### src/rtl/blk_arbiter_if.sv
// Channel-side and output-stream signals of the round-robin block arbiter.
// The arbiter connects through the slave modport; the channel/downstream side uses master.
interface blk_arbiter_if #(
  parameter int unsigned NCH = 16
);
  logic [NCH-1:0]    chen;
  logic [NCH-1:0]    give;
  logic [NCH-1:0]    have;
  logic [16*NCH-1:0] chdata;
  logic [15:0]       odata;
  logic              ovalid;
  logic              osop;
  logic              oeop;
  logic              oready;
  logic              err;
  logic [31:0]       blkcnt;

  modport slave (
    input  chen, have, chdata, oready,
    output give, odata, ovalid, osop, oeop, err, blkcnt
  );

  modport master (
    output chen, have, chdata, oready,
    input  give, odata, ovalid, osop, oeop, err, blkcnt
  );
endinterface

### src/rtl/blk_arbiter.sv
// Round-robin arbiter copying one complete CW-led block per grant from NCH channels
// to a single registered output stream; blocks are never interleaved.
module blk_arbiter #(
  parameter int unsigned NCH  = 16,
  parameter int unsigned TOUT = 255
) (
  input  logic        clk,
  input  logic        reset,
  blk_arbiter_if.slave bus
);
  localparam int unsigned PW = (NCH > 1) ? $clog2(NCH) : 1;

  typedef enum logic [1:0] {SCAN, DATA, ABORT} state_e;

  state_e        state_q;
  logic [PW-1:0] ptr_q;
  logic [8:0]    rem_q;
  logic [7:0]    tcnt_q;
  logic          en_q;
  logic [15:0]   odata_q;
  logic          ovalid_q;
  logic          osop_q;
  logic          oeop_q;
  logic          err_q;
  logic [31:0]   blkcnt_q;

  logic [NCH-1:0] give;
  logic [PW-1:0]  ptr_inc;
  logic [15:0]    word;
  logic           en_cur;
  logic           xfer;

  // Inside a block the enable latched with the CW holds the grant, so a chen
  // drop only takes effect once the block has finished.
  always_comb begin
    give    = '0;
    en_cur  = (state_q == DATA) ? en_q : bus.chen[ptr_q];
    word    = bus.chdata[16*ptr_q +: 16];
    ptr_inc = (ptr_q == PW'(NCH - 1)) ? '0 : ptr_q + 1'b1;
    if (!reset && (state_q != ABORT) && en_cur && bus.oready)
      give[ptr_q] = 1'b1;
    xfer    = give[ptr_q] & bus.have[ptr_q];
  end

  always_ff @(posedge clk) begin
    if (reset) begin
      state_q  <= SCAN;
      ptr_q    <= '0;
      rem_q    <= '0;
      tcnt_q   <= '0;
      en_q     <= 1'b0;
      odata_q  <= '0;
      ovalid_q <= 1'b0;
      osop_q   <= 1'b0;
      oeop_q   <= 1'b0;
      err_q    <= 1'b0;
      blkcnt_q <= '0;
    end else begin
      ovalid_q <= 1'b0;
      osop_q   <= 1'b0;
      oeop_q   <= 1'b0;
      err_q    <= 1'b0;
      case (state_q)
        SCAN: begin
          if (!xfer) begin
            ptr_q <= ptr_inc;
          end else if (word[15]) begin
            odata_q  <= word;
            ovalid_q <= 1'b1;
            osop_q   <= 1'b1;
            rem_q    <= word[8:0];
            tcnt_q   <= '0;
            en_q     <= bus.chen[ptr_q];
            if (word[8:0] == 9'd0) begin
              oeop_q   <= 1'b1;
              blkcnt_q <= blkcnt_q + 32'd1;
              ptr_q    <= ptr_inc;
            end else begin
              state_q <= DATA;
            end
          end else begin
            // Desynced word: drop it and stay on this channel to drain it.
            err_q <= 1'b1;
          end
        end
        DATA: begin
          if (xfer) begin
            odata_q  <= word;
            ovalid_q <= 1'b1;
            rem_q    <= rem_q - 9'd1;
            tcnt_q   <= '0;
            if (rem_q == 9'd1) begin
              oeop_q   <= 1'b1;
              blkcnt_q <= blkcnt_q + 32'd1;
              ptr_q    <= ptr_inc;
              state_q  <= SCAN;
            end
          end else if (bus.oready) begin
            tcnt_q <= tcnt_q + 8'd1;
            if (tcnt_q == 8'(TOUT - 1))
              state_q <= ABORT;
          end
        end
        ABORT: begin
          err_q   <= 1'b1;
          ptr_q   <= ptr_inc;
          state_q <= SCAN;
        end
        default: state_q <= SCAN;
      endcase
    end
  end

  assign bus.give   = give;
  assign bus.odata  = odata_q;
  assign bus.ovalid = ovalid_q;
  assign bus.osop   = osop_q;
  assign bus.oeop   = oeop_q;
  assign bus.err    = err_q;
  assign bus.blkcnt = blkcnt_q;
endmodule

### src/flat_wrapper.sv
// flat-port wrapper written by rule: the top's interface ports become plain ports
module blk_arbiter_flat 
#(
  parameter int unsigned NCH  = 16,
  parameter int unsigned TOUT = 255
)
  (clk, reset, bus_chen, bus_have, bus_chdata, bus_oready, bus_give, bus_odata, bus_ovalid, bus_osop, bus_oeop, bus_err, bus_blkcnt);
  blk_arbiter_if #(.NCH(NCH)) bus_i ();
  input  logic clk;
  input  logic reset;
  input wire logic [$bits(bus_i.chen)-1:0] bus_chen;
  input wire logic [$bits(bus_i.have)-1:0] bus_have;
  input wire logic [$bits(bus_i.chdata)-1:0] bus_chdata;
  input wire logic [$bits(bus_i.oready)-1:0] bus_oready;
  output wire logic [$bits(bus_i.give)-1:0] bus_give;
  output wire logic [$bits(bus_i.odata)-1:0] bus_odata;
  output wire logic [$bits(bus_i.ovalid)-1:0] bus_ovalid;
  output wire logic [$bits(bus_i.osop)-1:0] bus_osop;
  output wire logic [$bits(bus_i.oeop)-1:0] bus_oeop;
  output wire logic [$bits(bus_i.err)-1:0] bus_err;
  output wire logic [$bits(bus_i.blkcnt)-1:0] bus_blkcnt;
  assign bus_i.chen = bus_chen;
  assign bus_i.have = bus_have;
  assign bus_i.chdata = bus_chdata;
  assign bus_i.oready = bus_oready;
  assign bus_give = bus_i.give;
  assign bus_odata = bus_i.odata;
  assign bus_ovalid = bus_i.ovalid;
  assign bus_osop = bus_i.osop;
  assign bus_oeop = bus_i.oeop;
  assign bus_err = bus_i.err;
  assign bus_blkcnt = bus_i.blkcnt;
  blk_arbiter #(.NCH(NCH), .TOUT(TOUT)) u_core (.clk(clk), .reset(reset), .bus(bus_i));
endmodule
### config.mk
export PLATFORM = ihp-sg13g2
export DESIGN_NAME = blk_arbiter_flat
export DESIGN_NICKNAME = d
export VERILOG_FILES = /design/src/rtl/blk_arbiter_if.sv /design/src/rtl/blk_arbiter.sv /design/src/flat_wrapper.sv
export SDC_FILE = /design/constraint.sdc
export NUM_CORES = 1
export LEC_CHECK = 0
export BUFFER_PORTS_ARGS = -buffer_cell sg13g2_buf_2
export CAP_MARGIN = 20
export CORE_UTILIZATION = 35
export DETAILED_ROUTE_END_ITERATION = 10
export PLACE_DENSITY = 0.67
export SLEW_MARGIN = 20
export SYNTH_ARGS = -nofsm -noshare
export SYNTH_HDL_FRONTEND = slang
export SYNTH_SLANG_ARGS = --single-unit
### constraint.sdc
create_clock -name clk -period 2.95 [get_ports clk]
set_input_delay 0.885 -clock clk [delete_from_list [all_inputs] [get_ports clk]]
set_output_delay 0.885 -clock clk [all_outputs]
set_load 0.01 [all_outputs]
# --- After elaboration in Yosys (flattened, before gate mapping) ---
# Index checks and enable logic that the tools add are counted.
# Widths: inputs -> output; s select.
totals:
  out_inout_bits: 68
  latch_bits: 0
  mem_bits_ro: 0
  n_memories: 0
  inputBits: 291
  ram_bits: 0
  register_bits: 76
classes:
  reduce_logical: 16
  shifts: 1
  n_lt_le_gt_ge: 2
  eq_ne: 17
  bitwise: 2
  mux: 57
  addsub: 4
  n_div: 0
  n_mul: 0
op_table:
  columns: ["cell", "n"]
  rows:
  - ["$shiftx 256x9->16", 1]
  - ["$mux 32", 5]
  - ["$mux 16", 4]
  - ["$pmux 32 s2", 1]
  - ["$add 32x1->32 const B", 1]
  - ["$mux 8", 4]
  - ["$pmux 16 s2", 1]
  - ["$mux 9", 3]
  - ["$mux 4", 6]
  - ["$pmux 9 s2", 1]
  - ["$pmux 8 s2", 1]
  - ["$mux 1", 15]
  - ["$mux 2", 7]
  - ["$bmux 1 s4", 3]
  - ["$pmux 4 s3", 1]
  - ["$reduce_and 6->1", 2]
  - ["$eq 9x1->1 const B", 1]
  - ["$logic_not 9->1", 1]
  - ["$ne 3x2->1 const B", 3]
  - ["$sub 9x1->9 const B", 1]
  - ["$add 8x1->8 const B", 1]
  - ["$eq 8x8->1 const B", 1]
  - ["$ne 2x1->1 const B", 4]
  - ["$reduce_and 4->1", 2]
  - ["other kinds (21)", 29]

# --- Depth between registers and ports, before layout ---
# Gate-level depths: netlist (run 1).
depth:
  depth_word: 11
  ltp_mapped: 14

# --- Worst setup path before layout (run 1) ---
# OpenSTA, ideal clock, no wires.
synth_path:
  kind: "input -> output"
  start: "input bus_chen[7]"
  end: "output bus_give[12]"
  setup_slack_ps: 249
  required_time_ps: 2065
  path_buffers: 1
  t_arrival_ps: 1816
  path_stages: 8
  path_cell_list: "mux4_1 mux4_1 nor2_1 or2_1 buf_1 nor2_1 nand2_1 nor2_1"
synth_between:
  elab_chain_cells: 6
synth_lines:
  columns: ["element", "line_no", "text"]
  rows:
  - ["from (decl)", "flat_wrapper.sv:11", "input wire logic [$bits(bus_i.chen)-1:0] bus_chen;"]
  - ["$bmux 1 s4", "blk_arbiter.sv:37", "en_cur = (state_q == DATA) ? en_q : bus.chen[ptr_q];"]
  - ["$mux 1 (not written as such)", "blk_arbiter.sv:37", null]
  - ["$mux 1", "blk_arbiter.sv:37", null]
  - ["$logic_and 1x1->1 (2 in series)", "blk_arbiter.sv:40", "if (!reset && (state_q != ABORT) && en_cur && bus.oready)"]
  - ["$mux 16", "blk_arbiter.sv:40", null]
  - ["to (decl)", "flat_wrapper.sv:15", "output wire logic [$bits(bus_i.give)-1:0] bus_give;"]
# Every way passes these cells. The select of a mux whose other input is x is not followed.

# --- Final worst setup path (run 1) ---
layout_path:
  start: "input bus_chen[14]"
  end: "output bus_give[12]"
# Same word-level chain as after synthesis.

==> summary.md, run 1 <==
The number of distinct library cells after synthesis is 36, and the number of optimization iterations in the first detailed-route pass is 4. 0 antenna diodes ended up in the layout. The total clock buffers created by CTS was 17; the instance count of the mapped netlist was 620. Total chip power: 3.77 mW.

CTS placed an instance of buf_8 at the clock tree root. Among all cell types in the netlist, the one instantiated most often is mux4_1. From bottom edge to top edge, the die measures 216 um. For this design the static power due to leakage is 1110 nW. The first global-routing pass estimated 52.8 mm of wire. The final reports fail on fanout limit. Clock-pin slew was measured on the worst setup and hold paths at 0.03 ns.

The tools report the worst clock skew as 0.00508 ns. Last weighted congestion value of the routability-driven placer: 0.713. The final critical path takes up 97.7% of the cycle. In the synthesized netlist, the cells that appear most often are 83 x mux4_1, 76 x dfrbpq_1, 64 x nand2_1, 41 x nor2_1, 39 x o21ai_1. The routed design has 36.3 mm of wire. The worst stage delay on the critical path works out to 0.22 ns.

In this run the horizontal extent of the chip is 216 um. The maximum buffer depth of the clock tree came out at 2. For this run, the register share of the synthesized area comes to 32.3%. The first routing iteration left 351 violations.

The tools report the aggregate global routing overflow as 0. Net count of the finished layout: 1,378. The number of slew-limit violations in the final report was 0; the relative area change from synthesis to final layout was 38.4%. The overall track demand over capacity in global routing is 10.1%, and the worst-margin pin slew is 0.405 ns. The library cell appearing most often on the critical path was nor2_1. The element type at the critical path start was an input pin. Counting flops and latches in the post-synthesis netlist gives 76.

For the smallest hold slack, the log shows 0.295 ns. The run gives 0 as the post-CTS setup repair buffer count. Once detailed placement completed, the half-perimeter wirelength came to 31.1 mm.

For the number of global-route vias before repair, the log shows 6,951. TritonCTS built the clock tree. Number of placed instances, taps included: 1,068.

Entering global routing, the biggest net connects 17 pins. For this configuration, the core starts out at a cell density of 35.8%. Number of H-tree branching levels: 4. Port buffering added 358 buffers. Clock sink total: 76. Power density normalized to cell area: 237 mW/mm2. The synthesized design devotes to its leading area cell type 32.3% of total area. Derived from the worst setup path, the maximum achievable clock frequency is 0.347 GHz. For this design, the slowest cell found on the critical path is mux4_1. The total number of yosys warnings is 1.

For the tap cell count, the log shows 0. The reported max-cap violation count is 0. By area the synthesized netlist is led by dfrbpq_1 32%, mux4_1 27%, nand2_1 4.0%, o21ai_1 3.1%, a21oi_1 2.8%. The kind of critical path was in2out. Along the worst path, the maximum fanout reaches 4. After detailed routing, the average wire length per cell comes to 33.3 um.

The total of endpoints with negative setup slack in the final report is 0. Setup slack on the critical path of the routed design comes to 0.0674 ns. Timing analysis after detailed placement gives a worst setup slack of 0.0580 ns. The final route contains 6,328 vias. In this run the standard cell core region covers 0.0321 mm2. The worst hold path belongs to the class reg2reg. For this design the top-level I/O count stands at 359. The run gives 0 as the number of routed nets with antenna violations. STA classifies the critical path endpoint as a primary output. The clock latency on the worst-skew pair is 0.30 ns.

The run finished, with violations left. The floorplan step defined a die boundary enclosing 0.0468 mm2. Data arrives at the worst endpoint at 2.00 ns. In this run, post-CTS hold repair placed 0 buffers.

The worst path in the final design needs a cycle of 2.88 ns, including I/O delays and setup. Among all flip-flop cells after synthesis, the most frequent one is dfrbpq_1. Walking the worst path, the cells encountered are buf_2 -> mux4_1 -> mux4_1 -> nor2_1 -> or2_1 -> nor2_1 -> nand2_1 -> nor2_1 -> buf_2. The summed instance area of the synthesized netlist was 0.0115 mm2; the routed via count divided by cell count was 5.81. The number of max-fanout violations in the final report was 1; the number of antenna violations at the first check in global routing was 0. In the routed design, unresolved DRC markers number 0.

VDD sags by at most 4.02 mV. STA puts the critical path data required time at 2.07 ns. The worst pin sits at a relative slew slack of 83.9%. Setup repair after global routing could not meet its margin everywhere. The number of cell rows was 47. The share of layout cells above drive strength 1 works out to 37.6%. The finished layout holds 1,089 standard cells, fillers aside. For the count of endpoints failing hold in the final timing report, the log shows 0. Of all cell types, the one taking the most synthesized area is dfrbpq_1. The quantity of gates resized following cts is 0, and the utilization after layout is 49.6%.

In this run the mean area of a mapped cell was 18.6 um2.
placed cells by master, fill, tap and decap left out, drive strengths merged, types with 12 or more instances in the layout:
cell and n:
a21oi 52, a22oi 19, and2 13, and3 14, buf 449, dfrbpq 76, inv 24, mux4 83
nand2 64, nand3 19, nand4 12, nor2 42, nor2b 12, nor3 12, nor4 12, o21ai 39
or3 20, tiehi 76, xnor2 12
where the power goes:
| part | internal (mW) | switching, mW |
|---|---|---|
| Combinational | 0.684 | 0.457 |
| Sequential | 1.44 | 0.0224 |
| Clock | 0.814 | 0.350 |
| Total | 2.94 | 0.829 |
logic make-up (layout without fill, tap and decap cells):
group | after synthesis | after routing | share of synthesized area [%]
XOR/XNOR | 12 | 12 | 1.51
multiplexers | 90 | 90 | 28.6
buffers and inverters | 79 | 473 | 7.14
AND/OR/NAND/NOR | 241 | 241 | 19.4
other | 1 | 76 | 0.0630
flip-flops | 76 | 76 | 32.3
AO/OA/AOI/OAI | 121 | 121 | 11.0
routing by layer:
| metal | global-route usage (%) | routed length (um) | vias up |
|---|---|---|---|
| Metal1 | - | - | 3348 |
| Metal2 | 22.2 | 17000 | 2865 |
| Metal3 | 18.2 | 18500 | 113 |
| Metal4 | 0.168 | 764 | 2 |
| Metal5 | 0 | 24 | - |
registers in the layout, indices dropped and copies added, names as in the netlist:
signal,flops
u_core.bus.blkcnt,32
u_core.bus.err,1
u_core.bus.odata,16
u_core.bus.oeop,1
u_core.bus.osop,1
u_core.bus.ovalid,1
u_core.en_q,1
u_core.ptr_q,4
u_core.rem_q,9
u_core.state_q,2
u_core.tcnt_q,8
layout make-up:
type | instances | area, um2
sequential | 76 | 3720
inverter | 20 | 116
timing repair buffer | 432 | 3810
fill | 1874 | 16200
clock inverter | 4 | 21.8
clock buffer | 17 | 749
tie | 76 | 552
multi-input combinational | 464 | 6960
critical path: cells and delay by family:
family,cells,cell delay [ns]
simple gates,5,0.55
mux,2,0.40
buf+inv,2,0.16
worst paths after layout:
path                                           from  slack, ns  depth (start not counted)               endpoint
worst max-delay path                   bus_chen[14]       0.07                          9           bus_give[12]
worst min-delay path            u_core.bus.odata[0]       0.30                          2    u_core.bus.odata[0]
worst max register to register      u_core.ptr_q[1]       0.43                         12  u_core.bus.blkcnt[15]
worst min register to register  u_core.bus.odata[0]       0.30                          2    u_core.bus.odata[0]
metrics by stage:
| step | TNS [ns] | area [um2] |
|---|---|---|
| 6_report | 0 | 15900 |
| 5_1_grt | -0.295 | 15900 |
| 4_1_cts | 0 | 15900 |
| 3_5_place_dp | 0 | 15200 |
| 3_3_place_gp | 0 | 15200 |
| 2_1_floorplan | 0 | 12100 |
(Power assumes the default switching activity.)
==> run 2: changes to the inputs <==
--- a/config.mk
+++ b/config.mk
@@ -10,7 +10,9 @@
 export CORE_UTILIZATION = 35
 export DETAILED_ROUTE_END_ITERATION = 10
 export PLACE_DENSITY = 0.67
+export RECOVER_POWER = 25
 export SLEW_MARGIN = 20
 export SYNTH_ARGS = -nofsm -noshare
 export SYNTH_HDL_FRONTEND = slang
 export SYNTH_SLANG_ARGS = --single-unit
+export TNS_END_PERCENT = 30
==> run 2 against run 1 <==
  * Clock skew shrank 0.00055 ns
  * Cell area fell by 0.38%
  * The flow still finishes with violations (fanout limit)
  * Sequential share of layout area rose by 0.088 points
  * Critical path depth did not move
  * First-iteration DRC count down 9.4%
==> summary.md, run 2 (synthesis results as in run 1) <==
Worst stage delay on the critical path: 0.22 ns (about the same). The total of endpoints with negative setup slack in the final report is 0 (unchanged), and the starting density of the core is 35.8% (unchanged). The run gives 83.3% (-0.51 points) as the worst slew slack as a fraction of its limit.

The number of global-route vias before repair is 6,951 (unchanged). The vertical die dimension was 216 um (unchanged). The tools report the number of routed nets with antenna violations as 0 (unchanged). The count of routing violations after the opening detailed-route iteration came out at 318 (-9.4%). The largest delay contributor family on the critical path was simple AND/OR/NAND/NOR gates.

The count of buffers from port buffering was 358 (unchanged). The number of slew-limit violations in the final report is 0 (unchanged), and the total chip power is 3.77 mW (about the same). The post-detailed-placement half-perimeter wirelength is 31.1 mm (unchanged), and the remaining routing DRC violations is 0 (unchanged). The worst setup path is captured at a primary output. The logs give 0 (unchanged) for the count of endpoints failing hold in the final timing report and 0.0468 mm2 (unchanged) for the overall die area. The run finished, with violations left. The number of flip-flops in the largest register was 32 (unchanged). The final wirelength was 36.3 mm (about the same). The maximum number of pins on one net before global-route repair was 17 (unchanged). Maximum buffer depth of the clock tree: 2 (unchanged). The clock transition at the registers of the reported paths came out at 0.03 ns (about the same). For the maximum resistive drop on vdd, the log shows 4.02 mV (about the same). Ratio of final minimum period to clock period: 98.0% (+0.30 points). The clock latency on the worst-skew pair is 0.30 ns (about the same). Cell with the biggest individual delay on the critical path: mux4_1.

In the layout the commonest cells are 335 x buf_2, 96 x buf_1, 83 x mux4_1. Count of vias placed by the detailed router: 6,362 (+0.54%). The run gives 0 (unchanged) as the number of antenna violations at the first check in global routing. The checks that failed: fanout limit.

The tap cell count was 0 (unchanged). The relative area change from synthesis to final layout was 37.9%; the share of layout cells above drive strength 1 was 34.5% (-3.0 points). The tools report the total leakage power as 1110 nW (-0.12%). The wire length of the first global-routing pass was 52.8 mm (unchanged); the overall track demand over capacity in global routing was 10.1% (unchanged). Setup repair after global routing could not meet its margin everywhere. The worst clock skew is 0.00452 ns (-0.000553 ns), and the utilization after layout is 49.4% (-0.19 points). The standard cell core area was 0.0321 mm2 (unchanged); the die span in x was 216 um (unchanged).

The reported max-cap violation count is 0 (unchanged). The power density normalized to cell area is 237 mW/mm2 (+0.36%), and the data required time at the worst endpoint is 2.07 ns (about the same). The run gives 4 (unchanged) as the number of optimization iterations in the first detailed-route pass. The library cell appearing most often on the critical path is nor2_1.

CTS placed an instance of buf_8 at the clock tree root. In this run the worst hold path is classified as reg2reg. The total clock buffers created by CTS came out at 17 (unchanged). TritonCTS built the clock tree.

The signal on the critical path passes through buf_2 -> mux4_1 -> mux4_1 -> nor2_1 -> or2_1 -> nor2_1 -> nand2_1 -> nor2_1 -> buf_2. The tools report the number of cell rows as 47 (unchanged). Timing-limited maximum frequency: 0.346 GHz (-0.30%). Kind of critical path: in2out. The routed via count divided by cell count came out at 5.84 (+0.54%).

The final critical-path required period is 2.89 ns (+0.00872 ns). The worst-margin pin slew was 0.418 ns (+0.0129 ns). The net count of the finished layout came out at 1,378 (unchanged).

The tools report the number of max-fanout violations in the final report as 1 (unchanged). The number of buffers and inverters on the critical path works out to 2 (unchanged). The final antenna diode count was 0 (unchanged).

For the clock sink total, the log shows 76 (unchanged). The logs give 2.01 ns (about the same) for the arrival time reported for the critical path endpoint and 0 (unchanged) for the aggregate global routing overflow. Leaving out fill and tap cells, the most frequent cell in the layout is buf_2.

The total I/O pin count was 359 (unchanged). Number of H-tree branching levels: 4 (unchanged). Per-cell routed wire length: 33.3 um (about the same).

For the last weighted congestion value of the routability-driven placer, the log shows 0.713 (unchanged). The tools report the element type at the critical path start as an input pin. The critical-path maximum fanout is 4 (unchanged).
==> run 2: cell types whose count changed in the layout (fill, tap and decap cells not counted) <==
cell | before | now
buf_2 | 368 | 335
buf_1 | 63 | 96
==> run 2: metal layers <==
metal	global-route usage, %	vias up	routed length, um
Metal4	0.168	0	672
Metal3	18.2	114	18600
Metal5	0	-	0
Metal1	-	3349	-
Metal2	22.2	2899	17000
==> run 2: repair_timing <==
action | 4_1_cts | 5_1_grt
hold buffers | 0 | 0
resized for setup | 0 | 2
setup buffers | 0 | 0
setup endpoints to repair | 0 | 10
==> run 2: worst min-delay path: cells and delay by family (launching register included) <==
kind | cells | cell delay, ns
AOI/OAI and AO/OA | 1 | 0.05
and+or+nand+nor | 1 | 0.03
DFF | 1 | 0.17
==> run 2: cell type report <==
type / instances / area, um2
flip-flops and latches: 76 / 3720
repair buffers: 432 / 3750
inverters: 20 / 116
multi-input cells: 464 / 6960
clock inverters: 4 / 21.8
tie cells: 76 / 552
clock buffers: 17 / 749
fillers: 1888 / 16300
==> run 2: path summary, 6_finish.rpt <==
check,from,end,slack (ns),depth (start not counted)
min,u_core.bus.odata[0],u_core.bus.odata[0],0.30,2
min reg2reg,u_core.bus.odata[0],u_core.bus.odata[0],0.30,2
max,bus_chen[6],bus_give[12],0.06,9
max reg2reg,u_core.ptr_q[1],u_core.bus.blkcnt[15],0.44,12
==> run 2: where the power goes <==
part           internal (mW)  total, mW  switching [mW]
clock                  0.815       1.17           0.351
sequential              1.44       1.46          0.0223
combinational          0.681       1.14           0.458
total                   2.94       3.77           0.831
==> run 2: per-stage QoR <==
stage                     worst slack, ns  area [um2]  cells  TNS (ns)  hold WS [ns]
final                              0.0587       15900   1089         0         0.296
after global routing              -0.0562       15900   1089    -0.295         0.317
after CTS                          0.0544       15900   1089         0         0.300
after detailed placement           0.0580       15200   1068         0         0.292
after global placement              0.101       15200   1068         0         0.288
after floorplan                     0.249       12100    695         0         0.280
